This design was run with modified .lib files in place of the original ASAP7 PDK's. Gate delays, capacitances and power were changed (see the excerpt below), so these are not the results of the original ASAP7. The PDK's .lef, .gds and wire RC files are unchanged.

[src/rtl/rr_arb_in_queue.sv]
// rr_arb_in_queue: bank of independent per-requester circular FIFOs feeding
// a round-robin arbiter. Each FIFO buffers one ready/valid stream, presents
// its head entry on dout and its non-empty flag on req, and is popped by the
// matching grant bit (grant may be multi-hot).
//
// Ports:
//   clk            clock, all state on rising edge
//   rst            synchronous active-high reset
//   in_valid[i]    push request for FIFO i
//   in_data[i]     push payload for FIFO i
//   in_ready[i]    FIFO i can accept (not full, not in reset)
//   req[i]         FIFO i non-empty
//   dout[i]        head entry of FIFO i
//   grant[i]       pop FIFO i this cycle
//   err_pop_empty  sticky flag: grant seen for an empty FIFO
//   level[i]       occupancy of FIFO i (only with RR_ARB_IN_QUEUE_LEVEL_EN)
//
// Optional feature macro: RR_ARB_IN_QUEUE_LEVEL_EN adds the level output.

module rr_arb_in_queue #(
    parameter int unsigned NUM_INPUTS    = 4,
    parameter int unsigned DATA_WIDTH    = 8,
    parameter int unsigned IN_FIFO_DEPTH = 8
) (
    input  logic                  clk,
    input  logic                  rst,
    input  logic [NUM_INPUTS-1:0] in_valid,
    input  logic [DATA_WIDTH-1:0] in_data [NUM_INPUTS-1:0],
    output logic [NUM_INPUTS-1:0] in_ready,
    output logic [NUM_INPUTS-1:0] req,
    output logic [DATA_WIDTH-1:0] dout [NUM_INPUTS-1:0],
    input  logic [NUM_INPUTS-1:0] grant,
    output logic                  err_pop_empty
`ifdef RR_ARB_IN_QUEUE_LEVEL_EN
    ,
    output logic [$clog2(IN_FIFO_DEPTH):0] level [NUM_INPUTS-1:0]
`endif
);

    localparam int unsigned PTR_W = $clog2(IN_FIFO_DEPTH);
    localparam int unsigned CNT_W = $clog2(IN_FIFO_DEPTH) + 1;

    logic [PTR_W-1:0]      wr_ptr [NUM_INPUTS-1:0];
    logic [PTR_W-1:0]      rd_ptr [NUM_INPUTS-1:0];
    logic [CNT_W-1:0]      count  [NUM_INPUTS-1:0];
    logic [DATA_WIDTH-1:0] mem    [NUM_INPUTS-1:0][IN_FIFO_DEPTH-1:0];

    logic [NUM_INPUTS-1:0] push_c;
    logic [NUM_INPUTS-1:0] pop_c;
    logic [NUM_INPUTS-1:0] bad_grant_c;

    // Handshake decode; ready depends only on stored count, never on grant.
    always_comb begin
        in_ready    = '0;
        req         = '0;
        push_c      = '0;
        pop_c       = '0;
        bad_grant_c = '0;
        for (int unsigned i = 0; i < NUM_INPUTS; i++) begin
            in_ready[i]    = (count[i] != CNT_W'(IN_FIFO_DEPTH)) && !rst;
            req[i]         = (count[i] != '0);
            push_c[i]      = in_valid[i] & in_ready[i];
            pop_c[i]       = grant[i] & req[i];
            bad_grant_c[i] = grant[i] & ~req[i];
        end
    end

    // Head-of-queue read, combinational from the storage array.
    always_comb begin
        for (int unsigned i = 0; i < NUM_INPUTS; i++) begin
            dout[i] = mem[i][rd_ptr[i]];
        end
    end

    // Pointer and occupancy state; full/empty are tracked by count.
    always_ff @(posedge clk) begin
        if (rst) begin
            for (int unsigned i = 0; i < NUM_INPUTS; i++) begin
                wr_ptr[i] <= '0;
                rd_ptr[i] <= '0;
                count[i]  <= '0;
            end
        end else begin
            for (int unsigned i = 0; i < NUM_INPUTS; i++) begin
                if (push_c[i]) begin
                    wr_ptr[i] <= wr_ptr[i] + PTR_W'(1);
                end
                if (pop_c[i]) begin
                    rd_ptr[i] <= rd_ptr[i] + PTR_W'(1);
                end
                if (push_c[i] && !pop_c[i]) begin
                    count[i] <= count[i] + CNT_W'(1);
                end else if (pop_c[i] && !push_c[i]) begin
                    count[i] <= count[i] - CNT_W'(1);
                end
            end
        end
    end

    // Entry storage; contents are don't-care after reset.
    always_ff @(posedge clk) begin
        for (int unsigned i = 0; i < NUM_INPUTS; i++) begin
            if (push_c[i]) begin
                mem[i][wr_ptr[i]] <= in_data[i];
            end
        end
    end

    // Sticky error for a grant aimed at an empty FIFO.
    always_ff @(posedge clk) begin
        if (rst) begin
            err_pop_empty <= 1'b0;
        end else if (|bad_grant_c) begin
            err_pop_empty <= 1'b1;
        end
    end

`ifdef RR_ARB_IN_QUEUE_LEVEL_EN
    // Occupancy export straight from the count registers.
    always_comb begin
        for (int unsigned i = 0; i < NUM_INPUTS; i++) begin
            level[i] = count[i];
        end
    end
`else
    // Occupancy stays internal when the level port is not built.
`endif

endmodule

[config.mk]
export PLATFORM = asap7
export DESIGN_NAME = rr_arb_in_queue
export DESIGN_NICKNAME = d
export VERILOG_FILES = /design/src/rtl/rr_arb_in_queue.sv
export SDC_FILE = /design/constraint.sdc
export NUM_CORES = 1
export LEC_CHECK = 0
export BUFFER_PORTS_ARGS = -buffer_cell BUFx3_ASAP7_75t_R
export CORE_MARGIN = 1.5
export CORE_UTILIZATION = 56
export CORNER = TC
export DETAILED_ROUTE_END_ITERATION = 8
export PLACE_DENSITY = 0.89
export SETUP_SLACK_MARGIN = 2.0
export SLEW_MARGIN = 10
export SYNTH_ARGS = -nofsm -noshare
export SYNTH_HDL_FRONTEND = slang
export SYNTH_SLANG_ARGS = --single-unit
export TC_NLDM_LIB_FILES = /design/modified/asap7sc7p5t_AO_RVT_TT_nldm_211120.lib /design/modified/asap7sc7p5t_INVBUF_RVT_TT_nldm_220122.lib /design/modified/asap7sc7p5t_OA_RVT_TT_nldm_211120.lib /design/modified/asap7sc7p5t_SIMPLE_RVT_TT_nldm_211120.lib /design/modified/asap7sc7p5t_SEQ_RVT_TT_nldm_220123.lib
[constraint.sdc]
# times in ps, capacitances in fF
create_clock -name clk -period 225 [get_ports clk]
set_input_delay 22.5 -clock clk [delete_from_list [all_inputs] [get_ports clk]]
set_output_delay 22.5 -clock clk [all_outputs]
set_load 2 [all_outputs]
[asap7_excerpts/config.mk]
# From asap7/config.mk (excerpt)
# The design's config.mk overrides what is set with ?=.
export DONT_USE_CELLS          = *x1p*_ASAP7* *xp*_ASAP7*
export DONT_USE_CELLS          += SDF* ICG*
export IO_PLACER_H             ?= M4
export IO_PLACER_V             ?= M5
export PLACE_DENSITY ?= 0.60
export MIN_ROUTING_LAYER       ?= M2
export MIN_CLK_ROUTING_LAYER   ?= M4
export MAX_ROUTING_LAYER       ?= M7
[asap7_excerpts/tech.lef]
# From asap7/lef/asap7_tech_1x_201209.lef (excerpt)
LAYER M2
  TYPE ROUTING ;
  DIRECTION HORIZONTAL ;
  WIDTH 0.018 ;
  PITCH 0.045 0.036 ;
END M2
LAYER M3
  TYPE ROUTING ;
  DIRECTION VERTICAL ;
  PITCH 0.036 ;
  WIDTH 0.018 ;
END M3
LAYER M4
  TYPE ROUTING ;
  DIRECTION HORIZONTAL ;
  PITCH 0.048 ;
  WIDTH 0.024 ;
END M4
LAYER M5
  TYPE ROUTING ;
  DIRECTION VERTICAL ;
  PITCH 0.048 ;
  WIDTH 0.024 ;
END M5
LAYER M6
  TYPE ROUTING ;
  DIRECTION HORIZONTAL ;
  PITCH 0.064 ;
  WIDTH 0.032 ;
END M6
LAYER M7
  TYPE ROUTING ;
  DIRECTION VERTICAL ;
  PITCH 0.064 ;
  WIDTH 0.032 ;
  TYPE ROUTING ;
  DIRECTION VERTICAL ;
END M7
# From asap7/lef/asap7sc7p5t_28_R_1x_220121a.lef (excerpt)
SITE asap7sc7p5t
  CLASS CORE ;
  SIZE 0.054 BY 0.270 ;
END asap7sc7p5t
[asap7_excerpts/setRC.tcl]
# From asap7/setRC.tcl (excerpt)
# Resistance in kohm and capacitance in fF, per um of wire. Final timing uses extracted values instead.
set_layer_rc -layer M2 -resistance 4.62311E-02 -capacitance 1.84542E-01
set_layer_rc -layer M3 -resistance 3.63251E-02 -capacitance 1.53955E-01
set_layer_rc -layer M4 -resistance 2.03083E-02 -capacitance 1.89434E-01
set_layer_rc -layer M5 -resistance 1.93005E-02 -capacitance 1.71593E-01
set_layer_rc -layer M6 -resistance 1.18619E-02 -capacitance 1.76146E-01
set_layer_rc -layer M7 -resistance 1.25311E-02 -capacitance 1.47030E-01
set_wire_rc -signal -resistance 3.23151E-02 -capacitance 1.73323E-01
set_wire_rc -clock -resistance 5.13971E-02 -capacitance 1.44549E-01
[asap7_excerpts/modified/cells.lib]
/* modified .lib (not the original values) */
/* Excerpt of the modified library that the flow read. It holds, for a selection of cell families,
   the type with the most instances after synthesis of the first run. Some cells of the worst setup
   path after synthesis of the first run are included. Some of that path's arcs have their delay
   table, with only the index points near the path's slews and loads. Where several tables fit an
   arc's edges, the slowest sets its delay; tables that set no delay on this path are left out. The
   other tables are samples, cut to their first index points. Units and nominal conditions, the same
   in each file, are given once. Everything else is left out. */
/* /design/modified/asap7sc7p5t_AO_RVT_TT_nldm_211120.lib (modified) */
library (asap7sc7p5t_AO_RVT_TT_nldm_211120) {
  delay_model : table_lookup;
  capacitive_load_unit (1,ff);
  leakage_power_unit : "1pW";
  time_unit : "1ps";
  voltage_unit : "1V";
  nom_voltage : 0.7;
  lu_table_template (delay_template_7x7_x1) {
    variable_1 : input_net_transition;
    variable_2 : total_output_net_capacitance;
  }
  cell (AO211x2_ASAP7_75t_R) {
    area : 0.23328;
    pin (Y) {
      direction : output;
      function : "(A1 * A2) + (B) + (C)";
      timing () {
        related_pin : "A2";
        timing_sense : positive_unate;
        timing_type : combinational;
        cell_rise (delay_template_7x7_x1) {
          index_1 ("5, 10, 20");
          index_2 ("5.76, 11.52, 23.04");
          values ( \
            "26.4461, 34.9799, 51.3931", \
            "27.2646, 35.7917, 52.2039", \
            "28.842, 37.3763, 53.7941" \
          );
        }
      }
    }
    pin (A1) {
      direction : input;
      capacitance : 1.23033;
      rise_capacitance : 1.21003;
      fall_capacitance : 1.23033;
    }
    pin (A2) {
      direction : input;
      capacitance : 1.15925;
      rise_capacitance : 1.14892;
      fall_capacitance : 1.15925;
    }
    pin (B) {
      direction : input;
      capacitance : 1.11538;
      rise_capacitance : 1.09675;
      fall_capacitance : 1.11538;
    }
    pin (C) {
      direction : input;
      capacitance : 1.16942;
      rise_capacitance : 1.16942;
      fall_capacitance : 1.16694;
    }
  }
  cell (AO21x1_ASAP7_75t_R) {
    area : 0.08748;
    leakage_power () {
      value : 83.7198;
    }
    pin (Y) {
      direction : output;
      function : "(A1 * A2) + (B)";
    }
    pin (A1) {
      direction : input;
      capacitance : 0.756194;
      rise_capacitance : 0.756194;
      fall_capacitance : 0.744571;
    }
    pin (A2) {
      direction : input;
      capacitance : 0.775227;
      rise_capacitance : 0.775227;
      fall_capacitance : 0.77467;
    }
    pin (B) {
      direction : input;
      capacitance : 0.776202;
      rise_capacitance : 0.767734;
      fall_capacitance : 0.776202;
    }
  }
}
/* /design/modified/asap7sc7p5t_INVBUF_RVT_TT_nldm_220122.lib (modified) */
library (asap7sc7p5t_INVBUF_RVT_TT_nldm_211120) {
  lu_table_template (delay_template_7x7_x1) {
    variable_1 : input_net_transition;
    variable_2 : total_output_net_capacitance;
  }
  cell (BUFx2_ASAP7_75t_R) {
    area : 0.0729;
    leakage_power () {
      value : 64.1202;
    }
    pin (Y) {
      direction : output;
      function : "A";
      timing () {
        related_pin : "A";
        timing_sense : positive_unate;
        timing_type : combinational;
        cell_rise (delay_template_7x7_x1) {
          index_1 ("5, 10");
          index_2 ("2.88, 5.76");
          values ( \
            "13.7314, 17.7828", \
            "14.8896, 19.0152" \
          );
        }
      }
    }
    pin (A) {
      direction : input;
      capacitance : 0.550307;
      rise_capacitance : 0.550307;
      fall_capacitance : 0.550257;
    }
  }
  cell (INVx1_ASAP7_75t_R) {
    area : 0.04374;
    leakage_power () {
      value : 43.485;
    }
    pin (Y) {
      direction : output;
      function : "!A";
      timing () {
        related_pin : "A";
        timing_sense : negative_unate;
        timing_type : combinational;
        cell_rise (delay_template_7x7_x1) {
          index_1 ("5, 10, 20");
          index_2 ("0.72, 1.44");
          values ( \
            "3.868, 5.5111", \
            "4.87164, 6.5049", \
            "6.49219, 8.55042" \
          );
        }
      }
    }
    pin (A) {
      direction : input;
      capacitance : 0.725316;
      rise_capacitance : 0.725316;
      fall_capacitance : 0.724987;
    }
  }
}
/* /design/modified/asap7sc7p5t_OA_RVT_TT_nldm_211120.lib (modified) */
library (asap7sc7p5t_OA_RVT_TT_nldm_211120) {
  lu_table_template (delay_template_7x7_x1) {
    variable_1 : input_net_transition;
    variable_2 : total_output_net_capacitance;
  }
  power_lut_template (power_template_7x7_x1) {
    variable_1 : input_transition_time;
    variable_2 : total_output_net_capacitance;
  }
  cell (OA21x2_ASAP7_75t_R) {
    area : 0.10206;
    leakage_power () {
      value : 96.0239;
    }
    pin (Y) {
      direction : output;
      function : "(A1 * B) + (A2 * B)";
      internal_power () {
        related_pin : "B";
        when : "(!A1 * A2)";
        rise_power (power_template_7x7_x1) {
          index_1 ("5, 10");
          index_2 ("1.44, 2.88");
          values ( \
            "0.132157, 0.138543", \
            "0.129339, 0.135533" \
          );
        }
      }
    }
    pin (A1) {
      direction : input;
      capacitance : 0.693355;
      rise_capacitance : 0.683931;
      fall_capacitance : 0.693355;
    }
    pin (A2) {
      direction : input;
      capacitance : 0.731114;
      rise_capacitance : 0.729905;
      fall_capacitance : 0.731114;
    }
    pin (B) {
      direction : input;
      capacitance : 0.715817;
      rise_capacitance : 0.715817;
      fall_capacitance : 0.706389;
    }
  }
  cell (OA22x2_ASAP7_75t_R) {
    area : 0.1458;
    pin (Y) {
      direction : output;
      function : "(A1 * B1) + (A1 * B2) + (A2 * B1) + (A2 * B2)";
      timing () {
        related_pin : "A1";
        timing_sense : positive_unate;
        timing_type : combinational;
        when : "(!A2 * B1 * !B2)";
        cell_fall (delay_template_7x7_x1) {
          index_1 ("20, 40");
          index_2 ("1.44, 2.88, 5.76");
          values ( \
            "29.159, 32.8735, 38.9341", \
            "33.8889, 37.6459, 43.7857" \
          );
        }
      }
    }
    pin (A1) {
      direction : input;
      capacitance : 0.684044;
      rise_capacitance : 0.675721;
      fall_capacitance : 0.684044;
    }
    pin (A2) {
      direction : input;
      capacitance : 0.732329;
      rise_capacitance : 0.732329;
      fall_capacitance : 0.731596;
    }
    pin (B1) {
      direction : input;
      capacitance : 0.62519;
      rise_capacitance : 0.62509;
      fall_capacitance : 0.62519;
    }
    pin (B2) {
      direction : input;
      capacitance : 0.693324;
      rise_capacitance : 0.693324;
      fall_capacitance : 0.684826;
    }
  }
}
/* /design/modified/asap7sc7p5t_SIMPLE_RVT_TT_nldm_211120.lib (modified) */
library (asap7sc7p5t_SIMPLE_RVT_TT_nldm_211120) {
  lu_table_template (delay_template_7x7_x1) {
    variable_1 : input_net_transition;
    variable_2 : total_output_net_capacitance;
  }
  power_lut_template (power_template_7x7_x1) {
    variable_1 : input_transition_time;
    variable_2 : total_output_net_capacitance;
  }
  cell (AND2x2_ASAP7_75t_R) {
    area : 0.08748;
    leakage_power () {
      value : 89.8716;
    }
    pin (Y) {
      direction : output;
      function : "(A * B)";
    }
    pin (A) {
      direction : input;
      capacitance : 0.43016;
      rise_capacitance : 0.43016;
      fall_capacitance : 0.418392;
    }
    pin (B) {
      direction : input;
      capacitance : 0.468427;
      rise_capacitance : 0.468162;
      fall_capacitance : 0.468427;
    }
  }
  cell (AND4x1_ASAP7_75t_R) {
    area : 0.10206;
    pin (Y) {
      direction : output;
      function : "(A * B * C * D)";
      timing () {
        related_pin : "D";
        timing_sense : positive_unate;
        timing_type : combinational;
        cell_rise (delay_template_7x7_x1) {
          index_1 ("20, 40, 80");
          index_2 ("0.72, 1.44, 2.88");
          values ( \
            "23.4004, 26.4323, 31.525", \
            "25.299, 28.3709, 33.4815", \
            "28.1528, 31.2833, 36.5118" \
          );
        }
      }
    }
    pin (A) {
      direction : input;
      capacitance : 0.529212;
      rise_capacitance : 0.528182;
      fall_capacitance : 0.529212;
    }
    pin (B) {
      direction : input;
      capacitance : 0.491744;
      rise_capacitance : 0.491744;
      fall_capacitance : 0.48164;
    }
    pin (C) {
      direction : input;
      capacitance : 0.488881;
      rise_capacitance : 0.488881;
      fall_capacitance : 0.47712;
    }
    pin (D) {
      direction : input;
      capacitance : 0.505323;
      rise_capacitance : 0.505323;
      fall_capacitance : 0.493774;
    }
  }
  cell (FAx1_ASAP7_75t_R) {
    area : 0.20412;
    leakage_power () {
      value : 127.313;
    }
    pin (CON) {
      direction : output;
      function : "(!A * !B) + (!A * !CI) + (!B * !CI)";
    }
    pin (SN) {
      direction : output;
      function : "(A * B * !CI) + (A * !B * CI) + (!A * B * CI) + (!A * !B * !CI)";
      timing () {
        related_pin : "A";
        timing_sense : non_unate;
        timing_type : combinational;
        cell_fall (delay_template_7x7_x1) {
          index_1 ("5, 10, 20, 40");
          index_2 ("1.44, 2.88, 5.76");
          values ( \
            "35.9165, 54.8207, 92.4574", \
            "37.0814, 55.9965, 93.6705", \
            "39.0897, 58.0345, 95.7285", \
            "42.7253, 61.7723, 99.4952" \
          );
        }
      }
    }
    pin (A) {
      direction : input;
      capacitance : 1.73561;
      rise_capacitance : 1.73213;
      fall_capacitance : 1.73561;
    }
    pin (B) {
      direction : input;
      capacitance : 1.89687;
      rise_capacitance : 1.89607;
      fall_capacitance : 1.89687;
    }
    pin (CI) {
      direction : input;
      capacitance : 1.41974;
      rise_capacitance : 1.41768;
      fall_capacitance : 1.41974;
    }
  }
  cell (NAND2x1_ASAP7_75t_R) {
    area : 0.08748;
    leakage_power () {
      value : 86.6737;
    }
    pin (Y) {
      direction : output;
      function : "(!A) + (!B)";
      timing () {
        related_pin : "A";
        timing_sense : negative_unate;
        timing_type : combinational;
        cell_rise (delay_template_7x7_x1) {
          index_1 ("5, 10");
          index_2 ("0.72, 1.44");
          values ( \
            "10.0658, 12.9411", \
            "11.7297, 14.6994" \
          );
        }
      }
      internal_power () {
        related_pin : "B";
        rise_power (power_template_7x7_x1) {
          index_1 ("5, 10");
          index_2 ("0.72, 1.44, 2.88");
          values ( \
            "0.180322, 0.187495, 0.193305", \
            "0.173228, 0.178848, 0.185349" \
          );
        }
      }
    }
    pin (A) {
      direction : input;
      capacitance : 1.12881;
      rise_capacitance : 1.12881;
      fall_capacitance : 1.08753;
    }
    pin (B) {
      direction : input;
      capacitance : 1.12898;
      rise_capacitance : 1.12728;
      fall_capacitance : 1.12898;
    }
  }
  cell (NOR2x1_ASAP7_75t_R) {
    area : 0.08748;
    leakage_power () {
      value : 38.5695;
    }
    pin (Y) {
      direction : output;
      function : "(!A * !B)";
      timing () {
        related_pin : "A";
        timing_sense : negative_unate;
        timing_type : combinational;
        cell_rise (delay_template_7x7_x1) {
          index_1 ("5, 10, 20");
          index_2 ("0.72, 1.44");
          values ( \
            "9.4011, 12.243", \
            "10.9242, 13.7885", \
            "13.3423, 16.5296" \
          );
        }
      }
    }
    pin (A) {
      direction : input;
      capacitance : 1.08147;
      rise_capacitance : 1.04084;
      fall_capacitance : 1.08147;
    }
    pin (B) {
      direction : input;
      capacitance : 1.09855;
      rise_capacitance : 1.09855;
      fall_capacitance : 1.09589;
    }
  }
  cell (OR3x1_ASAP7_75t_R) {
    area : 0.08748;
    leakage_power () {
      value : 51.369;
    }
    pin (Y) {
      direction : output;
      function : "(A) + (B) + (C)";
      timing () {
        related_pin : "A";
        timing_sense : positive_unate;
        timing_type : combinational;
        cell_rise (delay_template_7x7_x1) {
          index_1 ("5, 10, 20");
          index_2 ("0.72, 1.44, 2.88");
          values ( \
            "7.31759, 9.00075, 12.1994", \
            "8.23922, 9.9192, 13.1229", \
            "9.82047, 11.5045, 14.7117" \
          );
        }
      }
    }
    pin (A) {
      direction : input;
      capacitance : 0.751216;
      rise_capacitance : 0.751216;
      fall_capacitance : 0.748553;
    }
    pin (B) {
      direction : input;
      capacitance : 0.702389;
      rise_capacitance : 0.688014;
      fall_capacitance : 0.702389;
    }
    pin (C) {
      direction : input;
      capacitance : 0.702752;
      rise_capacitance : 0.687036;
      fall_capacitance : 0.702752;
    }
  }
  cell (XNOR2x2_ASAP7_75t_R) {
    area : 0.16038;
    leakage_power () {
      value : 156.114;
    }
    pin (Y) {
      direction : output;
      function : "(A * B) + (!A * !B)";
      timing () {
        related_pin : "A";
        timing_sense : positive_unate;
        timing_type : combinational;
        when : "B";
        cell_rise (delay_template_7x7_x1) {
          index_1 ("5, 10, 20");
          index_2 ("1.44, 2.88, 5.76");
          values ( \
            "13.183, 15.4078, 19.2286", \
            "13.8781, 16.1026, 19.9241", \
            "15.2315, 17.4487, 21.2559" \
          );
        }
      }
    }
    pin (A) {
      direction : input;
      capacitance : 1.20609;
      rise_capacitance : 1.20081;
      fall_capacitance : 1.20609;
    }
    pin (B) {
      direction : input;
      capacitance : 1.16603;
      rise_capacitance : 1.16603;
      fall_capacitance : 1.03635;
    }
  }
}
/* /design/modified/asap7sc7p5t_SEQ_RVT_TT_nldm_220123.lib (modified) */
library (asap7sc7p5t_SEQ_RVT_TT_nldm_220123) {
  lu_table_template (delay_template_7x7) {
    variable_1 : input_net_transition;
    variable_2 : total_output_net_capacitance;
  }
  power_lut_template (passive_power_template_7x1) {
    variable_1 : input_transition_time;
  }
  cell (DFFHQNx1_ASAP7_75t_R) {
    area : 0.2916;
    leakage_power () {
      value : 156.221;
    }
    pin (QN) {
      direction : output;
      function : "IQN";
      timing () {
        related_pin : "CLK";
        timing_sense : non_unate;
        timing_type : rising_edge;
        cell_rise (delay_template_7x7) {
          index_1 ("5, 10");
          index_2 ("2.88, 5.76");
          values ( \
            "47.7559, 58.402", \
            "49.1422, 59.7869" \
          );
        }
      }
    }
    pin (CLK) {
      direction : input;
      capacitance : 0.512715;
      rise_capacitance : 0.512424;
      fall_capacitance : 0.512715;
      internal_power () {
        when : "(!D * !QN)";
        fall_power (passive_power_template_7x1) {
          index_1 ("5, 10, 20");
          values ( \
            "0.602529, 0.598925, 0.592731" \
          );
        }
      }
    }
    pin (D) {
      direction : input;
      capacitance : 0.603528;
      rise_capacitance : 0.603528;
      fall_capacitance : 0.600162;
    }
    ff (IQN,IQNN) {
      clocked_on : "CLK";
      next_state : "!D";
    }
  }
}
Results with the modified .lib:
# Yosys cells after proc, flatten, opt, wreduce, memory -nomap -nowiden
# Memory sizes are Yosys's and may differ from the RTL's.
# Index checks and enable logic that the tools add are counted.
[word_totals] mem_bits_rw=296 in_bits=42 word_cells=189 regBits=1 mem_count=4 out_inout_bits=41
[classes] bitwise=32 mux=90 n_eq_ne=4 n_addsub=16 n_lt_le_gt_ge=12 n_reduce_logical=30
[mem_list] memory="mem" words=4 word_bits=64 rd=4 rd_ports_with_merged_regs=0 write_ports=4 line_no="46" source="logic [DATA_WIDTH-1:0] mem [NUM_INPUTS-1:0][IN_FIFO_DEPTH-1:0];"
[mem_list] memory="count" words=4 word_bits=4 rd=4 rd_ports_with_merged_regs=0 write_ports=4 line_no="45" source="logic [CNT_W-1:0] count [NUM_INPUTS-1:0];"
[mem_list] memory="rd_ptr" words=4 word_bits=3 rd=4 rd_ports_with_merged_regs=0 write_ports=4 line_no="44" source="logic [PTR_W-1:0] rd_ptr [NUM_INPUTS-1:0];"
[mem_list] memory="wr_ptr" words=4 word_bits=3 rd=4 rd_ports_with_merged_regs=0 write_ports=4 line_no="43" source="logic [PTR_W-1:0] wr_ptr [NUM_INPUTS-1:0];"
[op_table] op="$mux 64" count=4
[op_table] op="$bmux 8 s3" count=4
[op_table] op="$demux 8 s3" count=4
[op_table] op="$mux 8" count=8
[op_table] op="$mux 1" count=54
[op_table] op="$lt 3x4->1 const B" count=8
[op_table] op="$mux 4" count=8
[op_table] op="$add 3x1->3 const B" count=8
[op_table] op="$mux 3" count=8
[op_table] op="$add 4x1->4 const B" count=4
[op_table] op="$logic_and 1x1->1" count=16
[op_table] op="$ne 4x4->1 const B" count=4
[op_table] op="$or 1x1->1" count=16
[op_table] op="$reduce_bool 4->1" count=4
[op_table] op="$sub 4x1->4 const B" count=4
[op_table] op="$and 1x1->1" count=12
[op_table] op="$ge 3x1->1 const B" count=4
[op_table] op="$logic_not 1->1" count=9
[op_table] op="$not 1->1" count=4
[op_table] op="$reduce_or 4->1" count=1

# Logic depth before layout (Yosys ltp)
# Gate-level depths: netlist of the first run.
[logic_depth] ltp_word=10 depth_mapped=10 ltp_nobuf=8

# Least setup slack after synthesis of the first run
# No wires, ideal clock.
[synth_path] path_kind="flip-flop to flip-flop" startpoint="memory count[2][2] (netlist bit)" endpoint="memory count[2][1] (netlist bit)" required_time_ps=208.3 arrival_ps=243.0 path_stages_with_launch=9 setup_slack_ps=-34.7 n_path_buf=2 setup_time_ps=16.7 period_less_slack_ps=259.7 path_cell_list="DFFHQNx1 -> AND3x1 -> BUFx3 -> AO211x2 -> AND4x1 -> BUFx2 -> FAx1 -> OA22x2 -> OAI22x1"
[synth_lines] item="start, declared" line_no="45"

# Use of the excerpt's cells after synthesis of the first run
[synth_cells_by_type] cell="NAND2x1" count=321 area_um2=28.081
[synth_cells_by_type] cell="DFFHQNx1" count=297 area_um2=86.605
[synth_cells_by_type] cell="OA21x2" count=247 area_um2=25.209
[synth_cells_by_type] cell="INVx1" count=147 area_um2=6.430
[synth_cells_by_type] cell="AO21x1" count=96 area_um2=8.398
[synth_cells_by_type] cell="BUFx2" count=91 area_um2=6.634
[synth_cells_by_type] cell="NOR2x1" count=55 area_um2=4.811
[synth_cells_by_type] cell="OR3x1" count=48 area_um2=4.199
[synth_cells_by_type] cell="XNOR2x2" count=17 area_um2=2.726
[synth_cells_by_type] cell="AND2x2" count=17 area_um2=1.487
[synth_cells_by_type] cell="AND4x1" count=13 area_um2=1.327
[synth_cells_by_type] cell="AO211x2" count=4 area_um2=0.933
[synth_cells_by_type] cell="OA22x2" count=2 area_um2=0.292
[synth_cells_by_type] cell="FAx1" count=1 area_um2=0.204
[synth_cells_by_type] cell="types not in the excerpt (23)" count=344 area_um2=38.622
[synth_cells_by_type] cell="total" count=1700 area_um2=215.959

# Cell delays on the worst setup path before layout of the first run
# No wires, ideal clock.
[synth_launch] path_kind="flip-flop to flip-flop" launch_clock_arrival_ps=0.0
[synth_arcs] cell="DFFHQNx1" pins="CLK->QN" edges="rise->rise" input_slew_ps=0.0 output_load_fF=3.01 cell_delay_ps=46.9 t_out_ps=46.9
[synth_arcs] cell="AND3x1" pins="C->Y" edges="rise->rise" input_slew_ps=30.6 output_load_fF=0.65 cell_delay_ps=19.9 t_out_ps=66.7
[synth_arcs] cell="BUFx3" pins="A->Y" edges="rise->rise" input_slew_ps=9.2 output_load_fF=6.57 cell_delay_ps=16.5 t_out_ps=83.2
[synth_arcs] cell="AO211x2" pins="A2->Y" edges="rise->rise" input_slew_ps=15.6 output_load_fF=7.25 cell_delay_ps=30.4 t_out_ps=113.5
[synth_arcs] cell="AND4x1" pins="D->Y" edges="rise->rise" input_slew_ps=26.7 output_load_fF=0.55 cell_delay_ps=23.3 t_out_ps=136.9
[synth_arcs] cell="BUFx2" pins="A->Y" edges="rise->rise" input_slew_ps=9.8 output_load_fF=3.28 cell_delay_ps=15.4 t_out_ps=152.3
[synth_arcs] cell="FAx1" pins="A->SN" edges="rise->fall" input_slew_ps=12.3 output_load_fF=2.02 cell_delay_ps=45.2 t_out_ps=197.5
[synth_arcs] cell="OA22x2" pins="A1->Y" edges="fall->fall" input_slew_ps=33.6 output_load_fF=1.22 cell_delay_ps=31.8 t_out_ps=229.3
[synth_arcs] cell="OAI22x1" pins="B1->Y" edges="fall->rise" input_slew_ps=11.6 output_load_fF=0.60 cell_delay_ps=13.7 t_out_ps=243.0
[synth_path_end] arrival_ps=243.0 required_time_ps=208.3 setup_slack_ps=-34.7

Results with the modified .lib:
==> impl_summary.log, run 1 <==
[metrics] relative slew slack: 79.4%
[metrics] clk_skew: between 4 and 5 ps
[metrics] fraction of final layout cells with drive strength greater than 1: around 43%
[metrics] area inside the core boundary: ~380 µm²
[metrics] top cell type by total area after synthesis: DFFHQNx1
[metrics] Max stage delay on crit path: roughly 39 ps
[metrics] Vert. Die Dim: 22.6 µm
[metrics] CTS H-tree lvls: 2
[metrics] initial detailed-routing violation count: 212
[metrics] most frequently used flop master after synthesis: DFFHQNx1
[metrics] total wirelength of the detailed-routed design: about 4200 µm
[metrics] number of design rule violations left after detail routing: 0
[metrics] syn_nets: approximately 1.7k
[metrics] Slowest cell on crit path: DFFHQNx1
[metrics] Most common cell on crit path: BUFx3
[metrics] TritonCTS clock tree: done
[metrics] category of the worst setup path capture point: output pin
[metrics] Data arrival, critical path: 240 ps
[metrics] biggest area contributors in the synthesized netlist: DFFHQNx1 40%, NAND2x1 13%, OA21x2 12%
[metrics] Clock Path Buffers: 3
[metrics] # IOs: 83
[metrics] Worst Path Class, Setup: reg -> out
[metrics] post-synth design cell area: approximately 220 µm²
[metrics] mean instance size in the synthesized netlist: between 0.1 and 0.15 µm²
[metrics] cell at the root of the clock tree: BUFx4
[metrics] final std cell area, no fill: around 240 µm²
[metrics] first-pass GRT wire length: between 6000 and 7000 µm
[metrics] Final Critical Period: 263 ps
[metrics] number of max-capacitance violations reported: 0
[metrics] HPWL reported at the end of detailed placement: between 2000 and 3000 µm
[metrics] sequential fraction of the synthesis area: roughly two fifths
[metrics] I/O Buffers: 82
[metrics] clock buffer count from CTS: 37
[metrics] ANT nets after route: 0
[metrics] length of routed M4 wiring: ~450 µm
[metrics] die width: between 20 and 25 µm
[metrics] M3 WL post-DR: roughly 2100 µm
[metrics] Slew Viols, Final: 0
[metrics] data required time at the worst endpoint: ~200 ps
[metrics] failing checks: setup timing
[metrics] Initial Util: a little under three fifths
[metrics] worst-margin pin slew: roughly 66 ps
[metrics] total global-route track usage: about 9.8%
[metrics] final hold violation count: 0
[metrics] final cycle utilization of the critical path: 117%
[metrics] total of endpoints with negative setup slack in the final report: 32
[metrics] via count: around 15k
[metrics] final RePlAce weighted congestion: between 0.5 and 0.6
[metrics] number of rows created at floorplan: 72
[metrics] placed cell area: 222 µm²
[metrics] FF+latch count, synth: just under 300
[metrics] Distinct cells, synth: 37
[metrics] Leakage: between 100 and 150 nW
[metrics] detailed-route wire length per cell: 2.06 µm
[metrics] Via-to-Cell Ratio: between 7 and 8
[metrics] maximum clock frequency: between 3000 and 4000 MHz
[metrics] first drt pass iteration count: 4
[metrics] type of origin of the critical path: flip-flop
[metrics] VDD IR max: a little over 9 mV
[metrics] Post-Route Setup TNS: -1095 ps
[metrics] Antenna Diode Count: 0
[metrics] die area: between 500 and 600 µm²
[metrics] proportion of synthesized flip-flops having asynchronous set or reset: 0%
[metrics] PnR worst setup slack: -37.9 ps
[metrics] wire length on M2: 1520 µm
[metrics] synthesized instance count: 1700
[metrics] kind of path behind the tightest hold check: in -> reg
[metrics] number of nets in the final layout: between 1.5k and 2k
[metrics] largest net degree at the start of global routing: 18
[metrics] clock slew at the register clock pins of the worst setup and hold paths: ~11 ps
[metrics] core utilization of the finished layout: ~64%
[metrics] Clock Sink Count: 297
[metrics] pwr dens: between 20000 and 30000 nW/µm²
[metrics] largest fanout of any net on the critical path: 8
[metrics] total power: slightly below 0.007 W
[metrics] setup repair after global routing missed its margin: yes
[metrics] remaining global-route overflow: 0
[metrics] area added between synthesis and finish: 12.6%
[metrics] status: complete, but fails checks
[metrics] via count of the first global-routing pass: roughly 14k
[metrics] number of warnings issued by yosys: 1
[metrics] area share of the leading cell type in the synthesized netlist: about two fifths
[metrics] Cell Chain, Critical Path: BUFx3, BUFx12f, NAND2x2, OA211x2, AO21x1, OA21x2, BUFx3
[metrics] later-pin clock latency in the skew report: ~63 ps
[sequential cells by signal (all words and copies together) (netlist names)]
signal / cells
count: 16
err_pop_empty: 1
mem: 256
rd_ptr: 12
wr_ptr: 12
[where the power goes]
group	total (W)	internal, W	switching, W	leakage (nW)
Clock	0.00114	0.000576	0.000562	4.81
Combinational	0.00297	0.00155	0.00142	95.8
Sequential	0.00281	0.00244	0.000373	45.1
Total	0.00692	0.00457	0.00235	146
[cell usage after synthesis (2+ instances only)]
cell	instances
NAND2x1	321
DFFHQNx1	297
OA21x2	247
INVx1	147
OA211x2	104
AO21x1	96
BUFx2	91
NOR2x1	55
BUFx3	51
OR3x1	48
OAI21x1	45
OR2x2	40
OR4x1	33
AND2x2	17
XNOR2x2	17
AND3x1	14
BUFx6f	14
AND4x1	13
BUFx12f	7
AOI21x1	6
AO32x1	5
AO211x2	4
AO21x2	4
AOI211x1	4
BUFx4f	4
NAND3x1	2
OA22x2	2
OAI22x1	2
OR5x1	2
[worst paths after layout]
kind	endpoint	cells past startpoint	slack [ps]	startpoint
min reg2reg	wr_ptr[0][0]	2	55	wr_ptr[0][0]
max	dout[24]	7	-38	rd_ptr[3][1]
max reg2reg	mem[1][31]	7	9	count[1][2]
min	count[1][1]	5	4	grant[1]
[metrics by stage]
step	worst slack (ps)	cells	hold WS [ps]
after floorplan	-32.2	1700	34.4
after global placement	6.83	1849	44.0
after CTS	-37.3	2031	0.235
after global routing	-47.0	2045	0.167
after detailed placement	2.35	1849	44.2
final	-37.9	2045	4.39
[placed cells by master (no fill, tap or decap), types with 5 or more instances in the layout]
cell type,n
BUFx3,173
AND4x1,13
AND2x2,17
OAI21x1,45
BUFx4f,10
XNOR2x2,17
INVx2,6
BUFx2,93
BUFx12f,8
INVx1,141
NAND2x1,313
BUFx6f,40
OR2x2,40
NOR2x1,55
AO21x1,96
OR4x1,33
OA21x2,247
BUFx8,32
AND3x1,12
NAND2x2,8
OR3x1,48
AOI21x1,6
DFFHQNx1,296
AO32x1,5
OA211x2,104
BUFx4,10
[layout make-up]
cell class              instances  area [µm²]
repair buffers                310        29.9
flip-flops and latches        297        86.6
inverters                     148        6.62
fillers                      1731         138
clock buffers                  57        7.92
clock inverters                 1      0.0583
well taps                     144        4.20
multi-input cells            1088         108
[per-layer routing]
layer,vias up,GRT usage [%],share of wire [%]
M5,3,2.01,2.6
M2,8110,22.6,36
M1,5982,-,-
M7,-,0,0
M3,871,20.5,51
M6,0,0,0.048
M4,102,2.24,11
[kinds of logic (layout without fill, tap and decap cells)]
kind of cell	after synthesis	in the layout	share of synthesized area, %
buffers and inverters	315	516	10.2
XOR/XNOR	18	18	1.34
AO/OA/AOI/OAI	521	521	25.6
flip-flops	297	297	40.1
adder cells (fa/ha/maj)	1	1	0.0945
AND/OR/NAND/NOR	548	548	22.7
[critical path: cells and delay by family, from the launching register on]
| kind | cells | cell delay (ps) |
|---|---|---|
| AO/OA/AOI/OAI | 3 | 81 |
| buffers and inverters | 3 | 45 |
| flip-flops | 1 | 39 |
| AND/OR/NAND/NOR | 1 | 8 |
[repair_timing]
item,4_1_cts,5_1_grt
endpoints found under the setup margin,33,51
gates resized for setup,51,14
cloned,12,1
hold buffers,77,2
setup buffers,35,11
pin swaps,5,15
hold endpoints to repair,273,2
Note: power is estimated with default switching activity, not from simulation.
==> run 2: changes to the inputs <==
- ABC_CLOCK_PERIOD_IN_PS: unset -> 225
- CORE_UTILIZATION: 56 -> 55
- CTS_BUF_LIST: unset -> BUFx8_ASAP7_75t_R
- PLACE_DENSITY: 0.89 -> 0.88
Results with the modified .lib:
==> impl_summary.log, run 2 (synthesis results as in run 1) <==
[metrics] total of endpoints with negative setup slack in the final report: 32 (unchanged)
[metrics] Worst Hold Path Cells: 3 (was 5)
[metrics] final cycle utilization of the critical path: 113% (was 117%)
[metrics] Clock Sink Count: 297 (unchanged)
[metrics] setup repair after global routing missed its margin: yes (unchanged)
[metrics] largest net degree at the start of global routing: 36 (was 18)
[metrics] clk_skew: 3.46 ps (was 4.02 ps)
[metrics] # IOs: 83 (unchanged)
[metrics] Antenna Diode Count: 0 (unchanged)
[metrics] Final Critical Period: 255 ps (was 263 ps)
[metrics] area inside the core boundary: 384 µm² (was 381 µm²)
[metrics] data required time at the worst endpoint: 203 ps (about the same)
[metrics] number of rows created at floorplan: 72 (unchanged)
[metrics] relative slew slack: 79.5% (was 79.4%)
[metrics] die area: 521 µm² (was 512 µm²)
[metrics] Vert. Die Dim: 22.8 µm (was 22.6 µm)
[metrics] flip-flop count of the largest register, all copies and words added: 256 (unchanged)
[metrics] number of nets in the final layout: 1904 (was 1925)
[metrics] origin of the critical flop-to-flop path: count[2][0] (was count[1][2])
[metrics] largest fanout of any net on the critical path: 7 (was 8)
[metrics] clock slew at the register clock pins of the worst setup and hold paths: 11 ps (about the same)
[metrics] worst-case hold path end point: mem[2][7] (was count[1][1])
[metrics] kind of path behind the tightest hold check: in -> reg (unchanged)
[metrics] Leakage: 147 nW (was 146 nW)
[metrics] worst hold margin: 2.92 ps (was 4.39 ps)
[metrics] initial detailed-routing violation count: 232 (was 212)
[metrics] remaining global-route overflow: 0 (unchanged)
[metrics] worst hold path startpoint: in_data[23] (was grant[1])
[metrics] post-route non-filler standard cell count: 2028 (was 2045)
[metrics] wire length on M2: 1600 µm (was 1520 µm)
[metrics] length of routed M4 wiring: 478 µm (was 448 µm)
[metrics] Worst Path Class, Setup: reg -> out (unchanged)
[metrics] PnR worst setup slack: -30.2 ps (was -37.9 ps)
[metrics] Via-to-Cell Ratio: 7.45 (was 7.37)
[metrics] later-pin clock latency in the skew report: 54 ps (was 63 ps)
[metrics] terminus of the critical flop-to-flop path: count[2][1] (was mem[1][31])
[metrics] slack of the worst reg-to-reg path: 4 ps (was 9 ps)
[metrics] via count of the first global-routing pass: 14.0k (was 13.9k)
[metrics] most frequent standard cell in the layout excluding fill and tap cells: NAND2x1 (unchanged)
[metrics] cell at the root of the clock tree: BUFx8 (was BUFx4)
[metrics] TritonCTS clock tree: done (unchanged)
[metrics] detailed-route wire length per cell: 2.11 µm (was 2.06 µm)
[metrics] category of the worst setup path capture point: output pin (unchanged)
[metrics] leading cell types in the layout, fill and taps excluded: 308 x NAND2x1, 297 x DFFHQNx1, 247 x OA21x2, 163 x BUFx3, 152 x INVx1 (was 313 x NAND2x1, 296 x DFFHQNx1, 247 x OA21x2, 173 x BUFx3, 141 x INVx1)
[metrics] core utilization of the finished layout: 63.3% (was 63.8%)
[metrics] VDD IR max: 8.26 mV (was 9.32 mV)
[metrics] Slew Viols, Final: 0 (unchanged)
[metrics] first drt pass iteration count: 4 (unchanged)
[metrics] total power: 0.00699 W (was 0.00692 W)
[metrics] Initial Util: 56.2% (was 56.7%)
[metrics] total wirelength of the detailed-routed design: 4270 µm (was 4210 µm)
[metrics] I/O Buffers: 82 (unchanged)
[metrics] ANT nets after route: 0 (unchanged)
[metrics] status: complete, but fails checks (unchanged)
[metrics] maximum clock frequency: 3920 MHz (was 3800 MHz)
[metrics] minimum setup slack after placement: 0.449 ps (was 2.35 ps)
[metrics] pwr dens: 28800 nW/µm² (was 28400 nW/µm²)
[metrics] first-pass GRT wire length: 6790 µm (was 6720 µm)
[metrics] Clock Path Buffers: 3 (unchanged)
[metrics] fraction of final layout cells with drive strength greater than 1: 42.4% (was 43.4%)
[metrics] number of design rule violations left after detail routing: 0 (unchanged)
[metrics] worst-margin pin slew: 65.6 ps (was 66.1 ps)
[metrics] depth of the most critical reg-to-reg path: 6 (was 7)
[metrics] Fillers: 1786 (was 1731)
[metrics] HPWL reported at the end of detailed placement: 2660 µm (was 2630 µm)
[metrics] final hold violation count: 0 (unchanged)
[metrics] failing checks: setup timing (unchanged)
[metrics] total global-route track usage: 9.58% (was 9.78%)
[metrics] type of origin of the critical path: flip-flop (unchanged)
[metrics] cell count after placement: 1850 (was 1849)
[metrics] Data arrival, critical path: 233 ps (was 240 ps)
[metrics] M3 WL post-DR: 2080 µm (was 2130 µm)
[metrics] final RePlAce weighted congestion: 0.590 (was 0.572)
[metrics] via count: 15.1k (about the same)
[metrics] area added between synthesis and finish: 12.6% (about the same)
[metrics] die width: 22.8 µm (was 22.6 µm)
[metrics] CTS H-tree lvls: 2 (unchanged)
[metrics] number of max-capacitance violations reported: 0 (unchanged)
[metrics] clock buffer count from CTS: 37 (unchanged)
## run 2: changes by cell type in the layout (fill, tap and decap cells not counted), sizes merged
cell,delta
INV,+16
BUF,-33
## run 2: worst max-delay path by stage
stage | end | cells past startpoint | start | slack [ps]
2_1_floorplan | count[2][1] | 8 | count[2][2] | -32
3_5_place_dp | count[2][1] | 6 | count[2][1] | 0.4
6_report | dout[17] | 7 | rd_ptr[2][1] | -30
5_1_grt | dout[17] | 7 | rd_ptr[2][1] | -39
3_3_place_gp | count[2][1] | 6 | count[2][1] | 6
4_1_cts | dout[21] | 7 | rd_ptr[2][1] | -28
## run 2: power breakdown
group | internal, W | switching, W | leakage, nW | total (W)
logic | 0.00153 | 0.00142 | 95.8 | 0.00295
registers | 0.00243 | 0.000382 | 45.1 | 0.00282
clock network | 0.000637 | 0.000590 | 5.71 | 0.00123
## run 2: worst max-delay path: stages, from the launching register on
cell and delay (ps):
DFFHQNx1 40, BUFx3 18, BUFx12f 13, NAND2x1 9, OA211x2 38, AO21x1 19, OA21x2 24, BUFx3 13
## run 2: final cells by class
cell class	instances	area [µm²]	share of cell area, %
inverters	148	6.65	2.73
multi-input cells	1088	108	44.5
flip-flops and latches	297	86.6	35.6
repair buffers	288	28.7	11.8
clock inverters	16	0.831	0.342
repair inverters	1	0.0583	0.0240
clock buffers	46	8.05	3.31
well taps	144	4.20	1.73
## run 2: stage by stage
stage / area, µm² / TNS [ps]
finish: 243 / -766
global route: 243 / -994
CTS: 240 / -798
detailed placement: 222 / 0
global placement: 222 / 0
floorplan: 216 / -42.7
## run 2: timing repair
item / CTS / global route
gates cloned: 6 / 7
hold buffers: 67 / 0
endpoints found under the hold margin: 262 / 0
gates resized for setup: 48 / 34
pin swaps: 8 / 18
setup buffers: 19 / 18
endpoints found under the setup margin: 32 / 41
## run 2: metal layers
metal | up-vias | GRT usage (%)
M4 | 130 | 2.43
M3 | 937 | 19.5
M1 | 5943 | -
M2 | 8087 | 22.6
M5 | 2 | 2.03
M6 | 0 | 0
M7 | - | 0
==> run 3: changes to the inputs <==
- ABC_CLOCK_PERIOD_IN_PS: 225 -> 325
- BUFFER_PORTS_ARGS: -buffer_cell BUFx3_ASAP7_75t_R -> -buffer_cell BUFx4_ASAP7_75t_R
- PLACE_DENSITY: 0.88 -> 0.85
- clock period: 225 -> 325 ps (I/O delays scaled with it)
Results with the modified .lib:
==> impl_summary.log, run 3 (synthesis results as in run 1) <==
[metrics] status: finished, final reports clean (was complete, but fails checks)
[metrics] launch point of the worst path: rd_ptr[1][1] (was rd_ptr[2][1])
[metrics] cell at the root of the clock tree: BUFx8 (unchanged)
[metrics] Clock Path Buffers: 3 (unchanged)
[metrics] I/O Buffers: 82 (unchanged)
[metrics] setup repair after global routing missed its margin: no (was yes)
[metrics] minimum setup slack after placement: 46.7 ps (was 0.449 ps)
[metrics] origin of the critical flop-to-flop path: count[2][2] (was count[2][0])
[metrics] TritonCTS clock tree: done (unchanged)
[metrics] wire length on M2: 1530 µm (was 1600 µm)
[metrics] fraction of final layout cells with drive strength greater than 1: 35.1% (was 42.4%)
[metrics] ANT nets after route: 0 (unchanged)
[metrics] placed cell area: 215 µm² (was 222 µm²)
[metrics] final RePlAce weighted congestion: 0.550 (was 0.590)
[metrics] Via-to-Cell Ratio: 7.53 (was 7.45)
[metrics] kind of path behind the tightest hold check: in -> reg (unchanged)
[metrics] category of the worst setup path capture point: output pin (unchanged)
[metrics] depth of the most critical reg-to-reg path: 6 (unchanged)
[metrics] via count: 13.9k (was 15.1k)
[metrics] worst hold margin: 2.71 ps (was 2.92 ps)
[metrics] number of max-capacitance violations reported: 0 (unchanged)
[metrics] detailed-route wire length per cell: 2.07 µm (was 2.11 µm)
[metrics] terminus of the critical flop-to-flop path: count[2][1] (unchanged)
[metrics] clock slew at the register clock pins of the worst setup and hold paths: 11 ps (about the same)
[metrics] Post-Route Setup TNS: 0 ps (was -766 ps)
[metrics] PnR worst setup slack: 15.3 ps (was -30.2 ps)
[metrics] clock buffer count from CTS: 38 (was 37)
[metrics] Initial Util: 56.2% (unchanged)
[metrics] pwr dens: 20600 nW/µm² (was 28800 nW/µm²)
[metrics] maximum clock frequency: around 3200 MHz
[metrics] M3 WL post-DR: 1830 µm (was 2080 µm)
[metrics] Leakage: 128 nW (was 147 nW)
[metrics] die area: 521 µm² (unchanged)
[metrics] length of routed M4 wiring: 323 µm (was 478 µm)
[metrics] Worst Path Class, Setup: reg -> out (unchanged)
[metrics] first drt pass iteration count: 4 (unchanged)
[metrics] flip-flop count of the largest register, all copies and words added: 256 (unchanged)
[metrics] total wirelength of the detailed-routed design: 3820 µm (was 4270 µm)
[metrics] Data arrival, critical path: 277 ps (was 233 ps)
[metrics] most frequent standard cell in the layout excluding fill and tap cells: NAND2x1 (unchanged)
[metrics] first-pass GRT wire length: 6200 µm (was 6790 µm)
[metrics] number of rows created at floorplan: 72 (unchanged)
[metrics] final std cell area, no fill: 225 µm² (was 243 µm²)
[metrics] area inside the core boundary: 384 µm² (unchanged)
[metrics] largest fanout of any net on the critical path: 35 (was 7)
[metrics] total power: 0.00462 W (was 0.00699 W)
[metrics] total of endpoints with negative setup slack in the final report: 0 (was 32)
[metrics] remaining global-route overflow: 0 (unchanged)
[metrics] Antenna Diode Count: 0 (unchanged)
[metrics] termination of the worst setup path: dout[9] (was dout[17])
[metrics] CTS H-tree lvls: 2 (unchanged)
[metrics] total global-route track usage: 8.70% (was 9.58%)
[metrics] # IOs: 83 (unchanged)
[metrics] slack of the worst reg-to-reg path: 43 ps (was 4 ps)
[metrics] via count of the first global-routing pass: 12.7k (was 14.0k)
[metrics] VDD IR max: 7.19 mV (was 8.26 mV)
[metrics] relative slew slack: 60.5% (was 79.5%)
[metrics] data required time at the worst endpoint: 293 ps (was 203 ps)
[metrics] Final Critical Period: between 300 and 400 ps
[metrics] number of design rule violations left after detail routing: 0 (unchanged)
[metrics] largest net degree at the start of global routing: 44 (was 36)
[metrics] leading cell types in the layout, fill and taps excluded: 321 x NAND2x1, 296 x DFFHQNx1, 247 x OA21x2, 159 x INVx1, 104 x OA211x2 (was 308 x NAND2x1, 297 x DFFHQNx1, 247 x OA21x2, 163 x BUFx3, 152 x INVx1)
[metrics] HPWL reported at the end of detailed placement: 2480 µm (was 2660 µm)
[metrics] Slew Viols, Final: 0 (unchanged)
[metrics] later-pin clock latency in the skew report: 54 ps (about the same)
[metrics] final hold violation count: 0 (unchanged)
[metrics] number of nets in the final layout: 1722 (was 1904)
[metrics] final cycle utilization of the critical path: roughly 95%
[metrics] area added between synthesis and finish: 3.98% (was 12.6%)
[metrics] Clock Sink Count: 297 (unchanged)
[metrics] clk_skew: 3.74 ps (was 3.46 ps)
[metrics] worst-margin pin slew: 126 ps (was 65.6 ps)
[metrics] die width: 22.8 µm (unchanged)
[metrics] type of origin of the critical path: flip-flop (unchanged)
[metrics] initial detailed-routing violation count: 398 (was 232)
[metrics] Vert. Die Dim: 22.8 µm (unchanged)
-- run 3: worst min path at each step --
stage,start,end,slack [ps],cells after the start
4_1_cts,in_data[29],mem[3][5],0.008,2
3_5_place_dp,count[2][0],count[2][0],54,1
2_1_floorplan,grant[0],count[0][2],44,2
3_3_place_gp,count[2][0],count[2][0],53,1
5_1_grt,in_data[12],mem[1][4],0.1,2
6_report,in_data[28],mem[3][4],3,2
-- run 3: worst max-delay path: stages (launching register included) --
cell and delay (ps):
DFFHQNx1 42, BUFx6f 24, INVx1 39, OA211x2 58, OR3x1 17, OA21x2 18, BUFx4 19
-- run 3: repair_timing --
action | in CTS | in global routing
resized for setup | 0 | 2
setup buffers | 0 | 0
hold endpoints to repair | 3 | 3
hold buffers | 3 | 3
setup endpoints to repair | 0 | 12
-- run 3: area by class of cell --
cell class                      count  area, µm²
Fill cell                        1877        160
Tap cell                          144       4.20
Inverter                          148       6.50
Clock inverter                     15      0.685
Timing Repair Buffer              106       10.7
Sequential cell                   297       86.6
Clock buffer                       48       8.40
Multi-Input combinational cell   1088        107
-- run 3: where the power goes --
part | internal (W) | total, W | leakage (nW) | switching [W]
registers | 0.00169 | 0.00197 | 45.1 | 0.000284
clock network | 0.000457 | 0.000857 | 5.76 | 0.000400
logic | 0.000915 | 0.00179 | 77.4 | 0.000872
total | 0.00306 | 0.00462 | 128 | 0.00156
-- run 3: stage by stage --
| stage | cells | utilization, % |
|---|---|---|
| 3_5_place_dp | 1777 | 56.0 |
| 4_1_cts | 1843 | 58.4 |
| 2_1_floorplan | 1700 | - |
| 3_3_place_gp | 1777 | 56.0 |
| 6_report | 1846 | 58.4 |
| 5_1_grt | 1846 | 58.4 |
-- run 3: metal layers --
| layer | up-vias | global-route usage [%] | share of wire, % |
|---|---|---|---|
| M4 | 112 | 2.14 | 8.5 |
| M7 | - | 0 | 0 |
| M1 | 5579 | - | - |
| M3 | 672 | 17.1 | 48 |
| M5 | 0 | 2.71 | 3.7 |
| M2 | 7529 | 20.5 | 40 |
| M6 | 0 | 0 | 0 |
